File: src/rtl/guess_pkg.sv
// Shared encodings for the number-guessing game: FSM states, LCD message
// codes and keypad codes, plus decode helpers used by the controller.
package guess_pkg;

  typedef enum logic [2:0] {
    S_IDLE      = 3'd0,
    S_ENTRY     = 3'd1,
    S_COMPARE   = 3'd2,
    S_SHOW_UP   = 3'd3,
    S_SHOW_DOWN = 3'd4,
    S_CORRECT   = 3'd5,
    S_FAILED    = 3'd6,
    S_RETRY     = 3'd7
  } state_t;

  localparam logic [2:0] MSG_CORRECT   = 3'b000;
  localparam logic [2:0] MSG_FAILED    = 3'b001;
  localparam logic [2:0] MSG_UP        = 3'b010;
  localparam logic [2:0] MSG_DOWN      = 3'b011;
  localparam logic [2:0] MSG_RETRY     = 3'b100;
  localparam logic [2:0] MSG_START     = 3'b101;
  localparam logic [2:0] MSG_ENTER_NUM = 3'b110;

  localparam logic [3:0] KEY_ENTER = 4'hA;
  localparam logic [3:0] KEY_CLEAR = 4'hB;

  function automatic logic [2:0] state_msg(input state_t s);
    case (s)
      S_IDLE:      state_msg = MSG_START;
      S_ENTRY,
      S_COMPARE:   state_msg = MSG_ENTER_NUM;
      S_SHOW_UP:   state_msg = MSG_UP;
      S_SHOW_DOWN: state_msg = MSG_DOWN;
      S_CORRECT:   state_msg = MSG_CORRECT;
      S_FAILED:    state_msg = MSG_FAILED;
      default:     state_msg = MSG_RETRY;
    endcase
  endfunction

  function automatic logic state_busy(input state_t s);
    state_busy = (s == S_COMPARE) || (s == S_SHOW_UP) || (s == S_SHOW_DOWN) ||
                 (s == S_CORRECT) || (s == S_FAILED);
  endfunction

endpackage

File: src/rtl/hold_timer.sv
// Message hold timer: start (re)arms the count from 0; done pulses in the
// HOLD_CYCLES-th cycle after start, so the owning state lasts exactly that long.
module hold_timer #(
  parameter int HOLD_CYCLES = 1024
) (
  input  logic clk,
  input  logic resetn,
  input  logic start,
  output logic done
);

  localparam int CW = (HOLD_CYCLES > 1) ? $clog2(HOLD_CYCLES) : 1;
  localparam logic [CW-1:0] LAST = CW'(HOLD_CYCLES - 1);

  logic [CW-1:0] cnt;
  logic          run;

  assign done = run && (cnt == LAST);

  always_ff @(posedge clk or negedge resetn) begin
    if (!resetn) begin
      cnt <= '0;
      run <= 1'b0;
    end else if (start) begin
      cnt <= '0;
      run <= 1'b1;
    end else if (run) begin
      if (done) begin
        cnt <= '0;
        run <= 1'b0;
      end else begin
        cnt <= cnt + 1'b1;
      end
    end
  end

endmodule

File: src/rtl/guess_game_ctrl.sv
// Number-guessing game controller: keypad entry of a 0..99 guess against a
// secret sampled from a free-running counter, with timed LCD messages.
module guess_game_ctrl
  import guess_pkg::*;
#(
  parameter int MAX_TRIES   = 7,
  parameter int HOLD_CYCLES = 1024
) (
  input  logic       clk,
  input  logic       resetn,
  input  logic       key_valid,
  input  logic [3:0] key_code,
  output logic [2:0] output_command,
  output logic [3:0] tries_left,
  output logic [6:0] guess_value,
  output logic       busy
);

  state_t     state;
  logic [6:0] secret_ctr;
  logic [6:0] secret;
  logic [1:0] digit_cnt;
  logic       hold_done;

  logic       is_digit;
  logic [3:0] tries_dec;

  assign is_digit       = (key_code <= 4'd9);
  assign tries_dec      = tries_left - 4'd1;
  assign output_command = state_msg(state);
  assign busy           = state_busy(state);

  // Every hold state is entered from COMPARE, so that is where the timer is armed.
  hold_timer #(.HOLD_CYCLES(HOLD_CYCLES)) u_hold (
    .clk    (clk),
    .resetn (resetn),
    .start  (state == S_COMPARE),
    .done   (hold_done)
  );

  always_ff @(posedge clk or negedge resetn) begin
    if (!resetn) secret_ctr <= '0;
    else         secret_ctr <= (secret_ctr == 7'd99) ? 7'd0 : secret_ctr + 7'd1;
  end

  always_ff @(posedge clk or negedge resetn) begin
    if (!resetn) begin
      state       <= S_IDLE;
      secret      <= '0;
      tries_left  <= '0;
      guess_value <= '0;
      digit_cnt   <= '0;
    end else begin
      case (state)
        S_IDLE: if (key_valid) begin
          secret      <= secret_ctr;
          tries_left  <= 4'(MAX_TRIES);
          guess_value <= '0;
          digit_cnt   <= '0;
          state       <= S_ENTRY;
        end
        S_ENTRY: if (key_valid) begin
          if (is_digit) begin
            // Keep only the last two digits typed.
            guess_value <= (guess_value % 7'd10) * 7'd10 + {3'b000, key_code};
            digit_cnt   <= (digit_cnt == 2'd2) ? 2'd2 : digit_cnt + 2'd1;
          end else if (key_code == KEY_CLEAR) begin
            guess_value <= '0;
            digit_cnt   <= '0;
          end else if (key_code == KEY_ENTER && digit_cnt != 2'd0) begin
            state <= S_COMPARE;
          end
        end
        S_COMPARE: begin
          tries_left <= tries_dec;
          if (guess_value == secret)  state <= S_CORRECT;
          else if (tries_dec == 4'd0) state <= S_FAILED;
          else if (guess_value < secret) state <= S_SHOW_UP;
          else                        state <= S_SHOW_DOWN;
        end
        S_SHOW_UP, S_SHOW_DOWN: if (hold_done) begin
          guess_value <= '0;
          digit_cnt   <= '0;
          state       <= S_ENTRY;
        end
        S_CORRECT, S_FAILED: if (hold_done) state <= S_RETRY;
        S_RETRY: if (key_valid) begin
          if (key_code == KEY_ENTER) begin
            secret      <= secret_ctr;
            tries_left  <= 4'(MAX_TRIES);
            guess_value <= '0;
            digit_cnt   <= '0;
            state       <= S_ENTRY;
          end else if (key_code == KEY_CLEAR) begin
            state <= S_IDLE;
          end
        end
        default: state <= S_IDLE;
      endcase
    end
  end

endmodule

File: config.mk
export PLATFORM = ihp-sg13g2
export DESIGN_NAME = guess_game_ctrl
export DESIGN_NICKNAME = d
export VERILOG_FILES = /design/src/rtl/guess_pkg.sv /design/src/rtl/hold_timer.sv /design/src/rtl/guess_game_ctrl.sv
export SDC_FILE = /design/constraint.sdc
export NUM_CORES = 1
export LEC_CHECK = 0
export BUFFER_PORTS_ARGS = -buffer_cell sg13g2_buf_2
export CORE_MARGIN = 22
export CORE_UTILIZATION = 50
export CTS_BUF_LIST = sg13g2_buf_2 sg13g2_buf_4 sg13g2_buf_8
export CTS_CLUSTER_DIAMETER = 50
export DETAILED_ROUTE_END_ITERATION = 16
export HOLD_SLACK_MARGIN = 0.06
export PLACE_DENSITY = 0.69
export SYNTH_ARGS = -nofsm -noshare
export SYNTH_HDL_FRONTEND = slang
export SYNTH_SLANG_ARGS = --single-unit
File: constraint.sdc
create_clock -name clk -period 1.82 [get_ports clk]
set_input_delay 0 -clock clk [delete_from_list [all_inputs] [get_ports clk]]
set_output_delay 0 -clock clk [all_outputs]
set_load 0.02 [all_outputs]
==> impl_metrics.env, run 1 <==
export IMPL_r2r_slack_ns=0.10
export IMPL_cap_violations=0
export IMPL_hold_slack_ns=0.125
export IMPL_critPathCaptureType="flop"
export IMPL_synth_top_cell_area_share_pct=35.4
export IMPL_synth_top_area_cell="dfrbpq_1"
export IMPL_leakagePower_nw=353
export IMPL_power_frac_seq_pct=42.2
export IMPL_dpl_cell_area_um2=5730
export IMPL_period_share_pct=94.5
export IMPL_syn_inst=401
export IMPL_power_net_switching_mw=1.57
export IMPL_portBuffers=21
export IMPL_grt_usage_pct=6.35
export IMPL_synth_most_common_cell="nor2_1"
export IMPL_reg2reg_depth=8
export IMPL_drv_fanout=0
export IMPL_rows=28
export IMPL_pin_count=22
export IMPL_period_needed_ns=1.72
export IMPL_clock_skew_ns=0.00691
export IMPL_cts_tree="done"
export IMPL_ys_ff_latch=41
export IMPL_drtPass1Iterations=4
export IMPL_viasPerCell=6.54
export IMPL_taps=0
export IMPL_root_buffer="buf_4"
export IMPL_r2r_start="guess_value[4]"
export IMPL_maxSlewViolCount=0
export IMPL_cts_made_buffers=9
export IMPL_syn_area_um2=5680
export IMPL_die_w_um=151
export IMPL_final_area_um2=5980
export IMPL_seq_area_frac_synth_pct=35.4
export IMPL_htreeDepth=3
export IMPL_ant_nets=0
export IMPL_fin_util_pct=53.3
export IMPL_startpoint_type="flop"
export IMPL_grt_pass1_vias=2900
export IMPL_whs_path_depth=4
export IMPL_wl_per_cell_um=22.8
export IMPL_gp_congestion=0.485
export IMPL_slew_headroom_pct=85.5
export IMPL_drive_above_1_share_pct=9.33
export IMPL_clkPwrFrac_pct=9.7
export IMPL_grt_pass1_wl_um=16900
export IMPL_num_antenna_cells=0
export IMPL_die_h_um=151
export IMPL_worstHoldStart="key_code[3]"
export IMPL_max_freq_mhz=582
export IMPL_place_inst=428
export IMPL_synthTopCellsByCount="nor2_1, dfrbpq_1, nand2_1"
export IMPL_wirelength_um=10200
export IMPL_p_int_mw=2.63
export IMPL_swShare_pct=37.3
export IMPL_dieArea_um2=22700
export IMPL_cts_sinks=41
export IMPL_timing_rr_end="guess_value[5]"
export IMPL_p_comb_share_pct=48.1
export IMPL_critPathArrivalTime_ns=1.81
export IMPL_synth_area_per_cell_um2=14.2
export IMPL_ir_drop_mv=10.1
export IMPL_synth_main_ff_cell="dfrbpq_1"
export IMPL_min_path_type="primary input to flop"
export IMPL_core_um2=11200
export IMPL_layout_cells_non_filler=450
export IMPL_min_to="guess_value[3]"
export IMPL_status="finished clean"
export IMPL_ys_top_cells_by_area="dfrbpq_1, o21ai_1, nor2_1, xnor2_1, nand2_1"
export IMPL_grt_max_degree=9
export IMPL_clkTransAtPathRegs_ns=0.04
export IMPL_final_nets=452
export IMPL_areaGrowthSynthToFinish_pct=5.30
export IMPL_worstPathRequired_ns=1.91
export IMPL_drc_errors=0
export IMPL_synth_nets=408
export IMPL_p_per_area_nw_per_um2=702
export IMPL_worstMarginPinSlew_ns=0.364
export IMPL_hpwlAfterDp_um=7870
export IMPL_antenna_found_initial=0
export IMPL_start_util_pct=50.6
export IMPL_cts_buffer_depth=2
export IMPL_drt_iter0_markers=204
export IMPL_hold_viol=0
export IMPL_cp_max_fo=8
export IMPL_vias=2941
export IMPL_yosys_warnings=1
export IMPL_setup_violations=0
export IMPL_clk_latency_ns=0.22
export IMPL_grt_overflow_total=0
export IMPL_synthDistinctLibCells=34
export IMPL_criticalPathCategory="flop to flop"
[critical path, cell delays in order (launching register included)]
cell      delay [ns]
dfrbpq_1        0.29
nor2b_1         0.23
a21o_1          0.12
a221oi_1        0.07
a221oi_1        0.21
xnor2_1         0.16
a221oi_1        0.28
o21ai_1         0.10
a221oi_1        0.12
[placed cells by master (no fill, tap or decap), drive strengths merged, types with 6 or more instances in the layout]
master and count:
mux2 10, nor3 19, nor4 6, buf 72, o21ai 34, and2 9
xor2 11, a22oi 9, dfrbpq 41, a21oi 20, nor2b 11, nand3 19
nor2 42, a21o 11, or2 6, inv 24, a221oi 13, xnor2 20
nand2b 15, nand2 37, and3 6
[repair_timing]
item | in CTS | in global routing
setup buffers | 0 | 3
gates resized for setup | 0 | 5
setup endpoints to repair | 0 | 3
hold buffers | 3 | 0
hold endpoints to repair | 6 | 0
[cells by family after synthesis]
logic type             Yosys count  synth area share (%)
AND/OR/NAND/NOR                182                  28.2
AO/OA/AOI/OAI                   87                  16.1
buffers and inverters           50                  9.17
flip-flops                      41                  35.4
XOR/XNOR                        31                  7.92
multiplexers                    10                  3.19
[per-layer routing]
metal	global-route usage, %	wire length [um]	up-vias
Metal1	-	-	1505
Metal2	15.5	5000	1335
Metal3	10.3	4730	101
Metal4	0.231	517	0
Metal5	0	0	-
[registers in the layout, indices dropped and copies added (netlist names)]
register     count
digit_cnt        2
secret_ctr       7
guess_value      7
u_hold.cnt      10
state            3
u_hold.run       1
secret           7
tries_left       4
[worst max-delay path by stage]
stage,startpoint,slack (ns),endpoint
floorplan,guess_value[1],0.21,guess_value[5]
global placement,guess_value[3],0.16,guess_value[5]
detailed placement,guess_value[3],0.11,guess_value[6]
CTS,guess_value[3],0.1,guess_value[6]
global route,guess_value[1],-0.04,guess_value[5]
finish,guess_value[4],0.10,guess_value[5]
[power groups by stage]
stage	clock network, mW	logic [mW]	registers [mW]
global placement	0	1.95	1.78
detailed placement	0	1.96	1.79
floorplan	0	1.64	1.75
finish	0.408	2.02	1.77
global route	0.456	2.22	1.80
CTS	0.425	1.97	1.77
[metrics by stage]
step	total power [mW]	TNS [ns]	worst slack [ns]
floorplan	3.40	0	0.212
detailed placement	3.74	0	0.111
finish	4.20	0	0.101
CTS	4.16	0	0.0952
global route	4.48	-0.0672	-0.0428
global placement	3.72	0	0.163
[final cells by class]
| class | instances | area, um2 |
|---|---|---|
| Fill cell | 661 | 5250 |
| Inverter | 17 | 94.3 |
| Clock buffer | 9 | 131 |
| Timing Repair Buffer | 66 | 553 |
| Multi-Input combinational cell | 310 | 3160 |
| Clock inverter | 7 | 38.1 |
| Sequential cell | 41 | 2010 |
No activity file was read; power rests on OpenSTA's default activity.
==> run 2, diff against run 1 <==
REMOVE_ABC_BUFFERS = 1   (was default)
==> impl_metrics.env, run 2 (synthesis results as in run 1) <==
export IMPL_worstMarginPinSlew_ns=0.237
export IMPL_min_path_type="primary input to flop"
export IMPL_cts_buffer_depth=2
export IMPL_slowest_delay_ns=0.28
export IMPL_wl_metal2_um=5360
export IMPL_swShare_pct=37.0
export IMPL_regArea_um2=2010
export IMPL_period_needed_ns=1.74
export IMPL_wl_per_cell_um=22.9
export IMPL_p_comb_share_pct=48.2
export IMPL_worstHoldStart="key_code[3]"
export IMPL_max_freq_mhz=575
export IMPL_startpoint_type="flop"
export IMPL_root_buffer="buf_4"
export IMPL_criticalPathCategory="flop to flop"
export IMPL_drtPass1Iterations=4
export IMPL_drt_iter0_markers=241
export IMPL_place_inst=432
export IMPL_final_cell_mix="nor2_1, dfrbpq_1, buf_1, nand2_1, o21ai_1"
export IMPL_clock_skew_ns=0.00574
export IMPL_cp_slowest_cell="dfrbpq_1"
export IMPL_cp_common_cell="a221oi_1"
export IMPL_die_h_um=151
export IMPL_grt_overflow_total=0
export IMPL_clk_latency_ns=0.23
export IMPL_pin_count=22
export IMPL_finalSetupTns_ns=0
export IMPL_die_w_um=151
export IMPL_worstPathCellList="buf_1 -> xnor2_1 -> a21oi_1 -> nor4_2 -> a221oi_1 -> buf_2 -> o21ai_1 -> buf_1 -> a21oi_1 -> a221oi_1 -> a221oi_1"
export IMPL_whs_path_depth=4
export IMPL_antenna_found_initial=0
export IMPL_power_frac_seq_pct=42.2
export IMPL_ir_drop_mv=8.92
export IMPL_critPathArrivalTime_ns=1.84
export IMPL_fillers=674
export IMPL_largest_register_ffs=10
export IMPL_r2r_slack_ns=0.08
export IMPL_leakagePower_nw=345
export IMPL_slew_headroom_pct=90.6
export IMPL_metal4_length_um=427
export IMPL_num_antenna_cells=0
export IMPL_grt_pass1_wl_um=17100
export IMPL_cap_violations=0
export IMPL_cts_tree="done"
export IMPL_rows=28
export IMPL_portBuffers=21
export IMPL_drc_errors=0
export IMPL_p_per_area_nw_per_um2=702
export IMPL_drive_above_1_share_pct=10.5
export IMPL_wirelength_um=10400
export IMPL_dieArea_um2=22700
export IMPL_cp_max_fo=8
export IMPL_top_register="u_hold.cnt"
export IMPL_maxSlewViolCount=0
export IMPL_multi_input_area_um2=3160
export IMPL_clkTransAtPathRegs_ns=0.05
export IMPL_gp_congestion=0.514
export IMPL_reg2reg_depth=11
export IMPL_taps=0
export IMPL_cts_made_buffers=9
export IMPL_routed_wl_metal3_um=4610
export IMPL_ant_nets=0
export IMPL_power_net_switching_mw=1.57
export IMPL_drv_fanout=0
export IMPL_final_nets=457
export IMPL_p_int_mw=2.67
export IMPL_period_share_pct=95.6
export IMPL_critPathLaunch="guess_value[1]"
export IMPL_critPathCaptureType="flop"
export IMPL_setup_violations=0
export IMPL_hold_viol=0
export IMPL_areaGrowthSynthToFinish_pct=6.32
export IMPL_final_common_cell="nor2_1"
export IMPL_start_util_pct=50.6
export IMPL_worstPathRequired_ns=1.92
export IMPL_grt_max_degree=9
export IMPL_clkPwrFrac_pct=9.6
export IMPL_grt_usage_pct=6.49
export IMPL_layout_cells_non_filler=455
export IMPL_grt_pass1_vias=2903
export IMPL_status="finished clean"
export IMPL_cts_sinks=41
export IMPL_htreeDepth=3
export IMPL_r2r_start="guess_value[1]"
export IMPL_viasPerCell=6.40
export IMPL_core_um2=11200
export IMPL_vias=2911
export IMPL_timing_rr_end="guess_value[5]"
export IMPL_min_to="guess_value[3]"
export IMPL_total_power_mw=4.24
export IMPL_hpwlAfterDp_um=8000
## run 2: cell count changes in the layout (fill, tap and decap cells not counted), sizes merged
| cell | previous run | this run |
|---|---|---|
| buf | 72 | 76 |
| dlygate4sd3 | 3 | 4 |
## run 2: per-stage QoR
step / instance area [um2] / utilization (%) / hold slack (ns) / setup slack (ns)
2_1_floorplan: 5250 / - / 0.0970 / -0.0467
3_3_place_gp: 5770 / 51.4 / 0.181 / 0.146
3_5_place_dp: 5770 / 51.4 / 0.194 / 0.0328
4_1_cts: 6000 / 53.4 / 0.127 / 0.0137
5_1_grt: 6040 / 53.8 / 0.135 / -0.0313
6_report: 6040 / 53.8 / 0.139 / 0.0807
## run 2: worst max-delay path by stage
stage	to	slack (ns)	cells past startpoint
final	guess_value[5]	0.08	11
after global routing	guess_value[5]	-0.03	11
after CTS	guess_value[5]	0.01	9
after detailed placement	guess_value[5]	0.03	9
after global placement	guess_value[5]	0.15	9
after floorplan	guess_value[5]	-0.05	8
## run 2: repair_timing
| action | 4_1_cts | 5_1_grt |
|---|---|---|
| setup buffers | 0 | 3 |
| setup endpoints to repair | 0 | 3 |
| endpoints found under the hold margin | 11 | 0 |
| gates resized for setup | 0 | 6 |
| hold buffers | 4 | 0 |
## run 2: power groups by stage
stage / Clock [mW] / Sequential, mW / Combinational (mW)
after floorplan: 0 / 1.88 / 1.27
after global placement: 0 / 1.79 / 1.94
after detailed placement: 0 / 1.80 / 1.97
after CTS: 0.425 / 1.79 / 1.99
after global routing: 0.454 / 1.82 / 2.25
final: 0.407 / 1.79 / 2.05
## run 2: layout make-up
class	instances	area share, %
Inverter	17	1.59
Clock buffer	9	2.16
Sequential cell	41	33.3
Clock inverter	7	0.631
Multi-Input combinational cell	310	52.3
Timing Repair Buffer	71	10.0
## run 2: per-layer routing
metal	track usage (%)	up-vias	share of wire, %
Metal5	0	-	0
Metal1	-	1515	-
Metal3	10.2	88	44
Metal2	16.5	1308	52
Metal4	0.0420	0	4.1
## run 2: critical path: cells and delay by family (launching register included)
family	cells	cell delay [ns]
DFF	1	0.28
xor gates and xnor gates	1	0.11
and+or+nand+nor	1	0.21
buffers and inverters	3	0.40
AOI/OAI and AO/OA	6	0.60
==> run 3, diff against run 2 <==
ABC_AREA = 1   (was default)
PLACE_DENSITY = default   (was 0.69)
PLACE_DENSITY_LB_ADDON = 0.15   (was default)
==> impl_metrics.env, run 3 <==
export IMPL_status="complete, but fails checks"
export IMPL_violations="setup timing"
export IMPL_fillers=509
export IMPL_wl_per_cell_um=19.5
export IMPL_grt_pass1_vias=2152
export IMPL_min_to="guess_value[3]"
export IMPL_cts_buffer_depth=2
export IMPL_synth_area_per_cell_um2=13.5
export IMPL_cp_common_cell="nand2_2"
export IMPL_largest_register_ffs=10
export IMPL_hold_viol=0
export IMPL_syn_inst=322
export IMPL_timing_rr_end="guess_value[6]"
export IMPL_seq_area_frac_synth_pct=46.2
export IMPL_whs_path_depth=5
export IMPL_ys_top_cells_by_area="dfrbpq_1, nand2_1, nor2_1, o21ai_1, inv_1"
export IMPL_worstPathRequired_ns=1.94
export IMPL_final_cell_mix="nand2_1, inv_1, nor2_1, dfrbpq_1, o21ai_1"
export IMPL_cts_made_buffers=9
export IMPL_syn_area_um2=4350
export IMPL_die_h_um=137
export IMPL_root_buffer="buf_4"
export IMPL_rsz0062_at_grt="true"
export IMPL_synth_most_common_cell="nand2_1"
export IMPL_pin_count=22
export IMPL_cp_max_fo=6
export IMPL_grt_overflow_total=0
export IMPL_startpoint_type="flop"
export IMPL_ant_nets=0
export IMPL_worstPathCellList="nand3_1 -> nand3_1 -> nand2_2 -> nand2_2 -> nand2_2 -> nand2_2 -> nand2_2 -> nand2_2 -> o21ai_1 -> nand2b_2 -> o21ai_1 -> nand3_1 -> xnor2_1 -> nand4_1 -> nand2_1 -> nand2_1 -> nand2_1"
export IMPL_synth_top_area_cell="dfrbpq_1"
export IMPL_critPathCaptureType="flop"
export IMPL_p_per_area_nw_per_um2=831
export IMPL_portBuffers=21
export IMPL_viasPerCell=5.62
export IMPL_layout_cells_non_filler=382
export IMPL_wl_metal2_um=4120
export IMPL_critPathArrivalTime_ns=2.00
export IMPL_dieArea_um2=18800
export IMPL_clk_latency_ns=0.23
export IMPL_place_inst=356
export IMPL_min_path_type="primary input to flop"
export IMPL_max_freq_mhz=532
export IMPL_start_util_pct=51.5
export IMPL_metal4_length_um=208
export IMPL_drtPass1Iterations=4
export IMPL_grt_usage_pct=5.65
export IMPL_synth_top_cell_area_share_pct=46.2
export IMPL_die_w_um=137
export IMPL_criticalPathCategory="flop to flop"
export IMPL_routed_wl_metal3_um=3120
export IMPL_drive_above_1_share_pct=15.7
export IMPL_r2r_start="guess_value[6]"
export IMPL_hpwlAfterDp_um=5720
export IMPL_worstMarginPinSlew_ns=0.519
export IMPL_rows=24
export IMPL_synthDistinctLibCells=25
export IMPL_gp_congestion=0.484
export IMPL_drt_iter0_markers=118
export IMPL_areaGrowthSynthToFinish_pct=13.2
export IMPL_reg2reg_depth=17
export IMPL_r2r_slack_ns=-0.06
export IMPL_grt_max_degree=9
export IMPL_setup_violations=3
export IMPL_cts_sinks=41
export IMPL_taps=0
export IMPL_num_antenna_cells=0
export IMPL_period_needed_ns=1.88
export IMPL_final_common_cell="nand2_1"
export IMPL_yosys_warnings=1
export IMPL_clkTransAtPathRegs_ns=0.05
export IMPL_place_ws_ns=-0.0277
export IMPL_vias=2148
export IMPL_cts_tree="done"
export IMPL_htreeDepth=3
export IMPL_drv_fanout=0
export IMPL_ys_ff_latch=41
export IMPL_synthTopCellsByCount="nand2_1, inv_1, dfrbpq_1"
export IMPL_antenna_found_initial=0
export IMPL_wirelength_um=7440
export IMPL_leakagePower_nw=236
export IMPL_synth_main_ff_cell="dfrbpq_1"
export IMPL_cap_violations=0
export IMPL_slowest_delay_ns=0.23
export IMPL_clock_skew_ns=0.00551
export IMPL_period_share_pct=103
export IMPL_drc_errors=0
export IMPL_grt_pass1_wl_um=12300
export IMPL_setup_slack_ns=-0.0609
export IMPL_top_register="u_hold.cnt"
export IMPL_slew_headroom_pct=79.3
export IMPL_maxSlewViolCount=0
export IMPL_core_um2=8450
export IMPL_worstHoldStart="key_code[3]"
export IMPL_cp_slowest_cell="dfrbpq_2"
export IMPL_final_nets=384
export IMPL_ir_drop_mv=4.24
run 3: worst max path at each step:
| stage | from | endpoint | slack (ns) |
|---|---|---|---|
| 2_1_floorplan | guess_value[4] | guess_value[6] | 0.08 |
| 4_1_cts | guess_value[6] | guess_value[4] | 0.001 |
| 3_3_place_gp | guess_value[6] | guess_value[6] | 0.03 |
| 5_1_grt | guess_value[6] | guess_value[6] | -0.23 |
| 6_report | guess_value[6] | guess_value[6] | -0.06 |
| 3_5_place_dp | guess_value[6] | guess_value[6] | -0.03 |
run 3: layout make-up:
| type | count | area (um2) | area share [%] |
|---|---|---|---|
| Clock buffer | 9 | 131 | 2.65 |
| Inverter | 47 | 272 | 5.53 |
| Timing Repair Buffer | 46 | 401 | 8.15 |
| Clock inverter | 7 | 38.1 | 0.774 |
| Multi-Input combinational cell | 232 | 2060 | 41.9 |
| Sequential cell | 41 | 2020 | 41.0 |
run 3: power by group:
group / total, mW / internal, mW / switching, mW
Combinational: 1.91 / 0.726 / 1.18
Sequential: 1.78 / 1.61 / 0.164
Clock: 0.407 / 0.193 / 0.213
Total: 4.09 / 2.53 / 1.56
run 3: metal layers:
layer   share of wire [%]  GRT usage, %
Metal5                  0             0
Metal2                 55          14.7
Metal4                2.8         0.196
Metal3                 42          8.50
run 3: metrics by stage:
| step | cell area (um2) | power, mW | utilization, % | TNS (ns) | hold WS (ns) |
|---|---|---|---|---|---|
| 4_1_cts | 4870 | 4.04 | 57.7 | 0 | 0.137 |
| 3_3_place_gp | 4640 | 3.55 | 54.9 | 0 | 0.215 |
| 3_5_place_dp | 4640 | 3.58 | 54.9 | -0.0401 | 0.221 |
| 2_1_floorplan | 4330 | 3.11 | - | 0 | 0.0970 |
| 6_report | 4920 | 4.09 | 58.3 | -0.149 | 0.149 |
| 5_1_grt | 4920 | 4.39 | 58.3 | -0.878 | 0.158 |
run 3: kinds of logic after synthesis:
logic type                count (synthesis)  synth area share, %
DFF                                      41                 46.2
buffers and inverters                    49                 6.51
xor gates and xnor gates                  6                 2.00
AOI/OAI and AO/OA                        57                 12.6
and+or+nand+nor                         169                 32.7
run 3: what timing repair did:
action	CTS	global route
pin swaps	4	10
setup buffers	2	5
hold buffers	3	0
hold endpoints to repair	6	0
endpoints found under the setup margin	3	5
gates resized for setup	3	4
gates cloned	0	0
run 3: critical path: cells and delay by family, from the launching register on:
family                    cells  cell delay (ns)
xor gates and xnor gates      1             0.18
DFF                           1             0.23
and+or+nand+nor              14             1.15
AOI/OAI and AO/OA             2             0.21
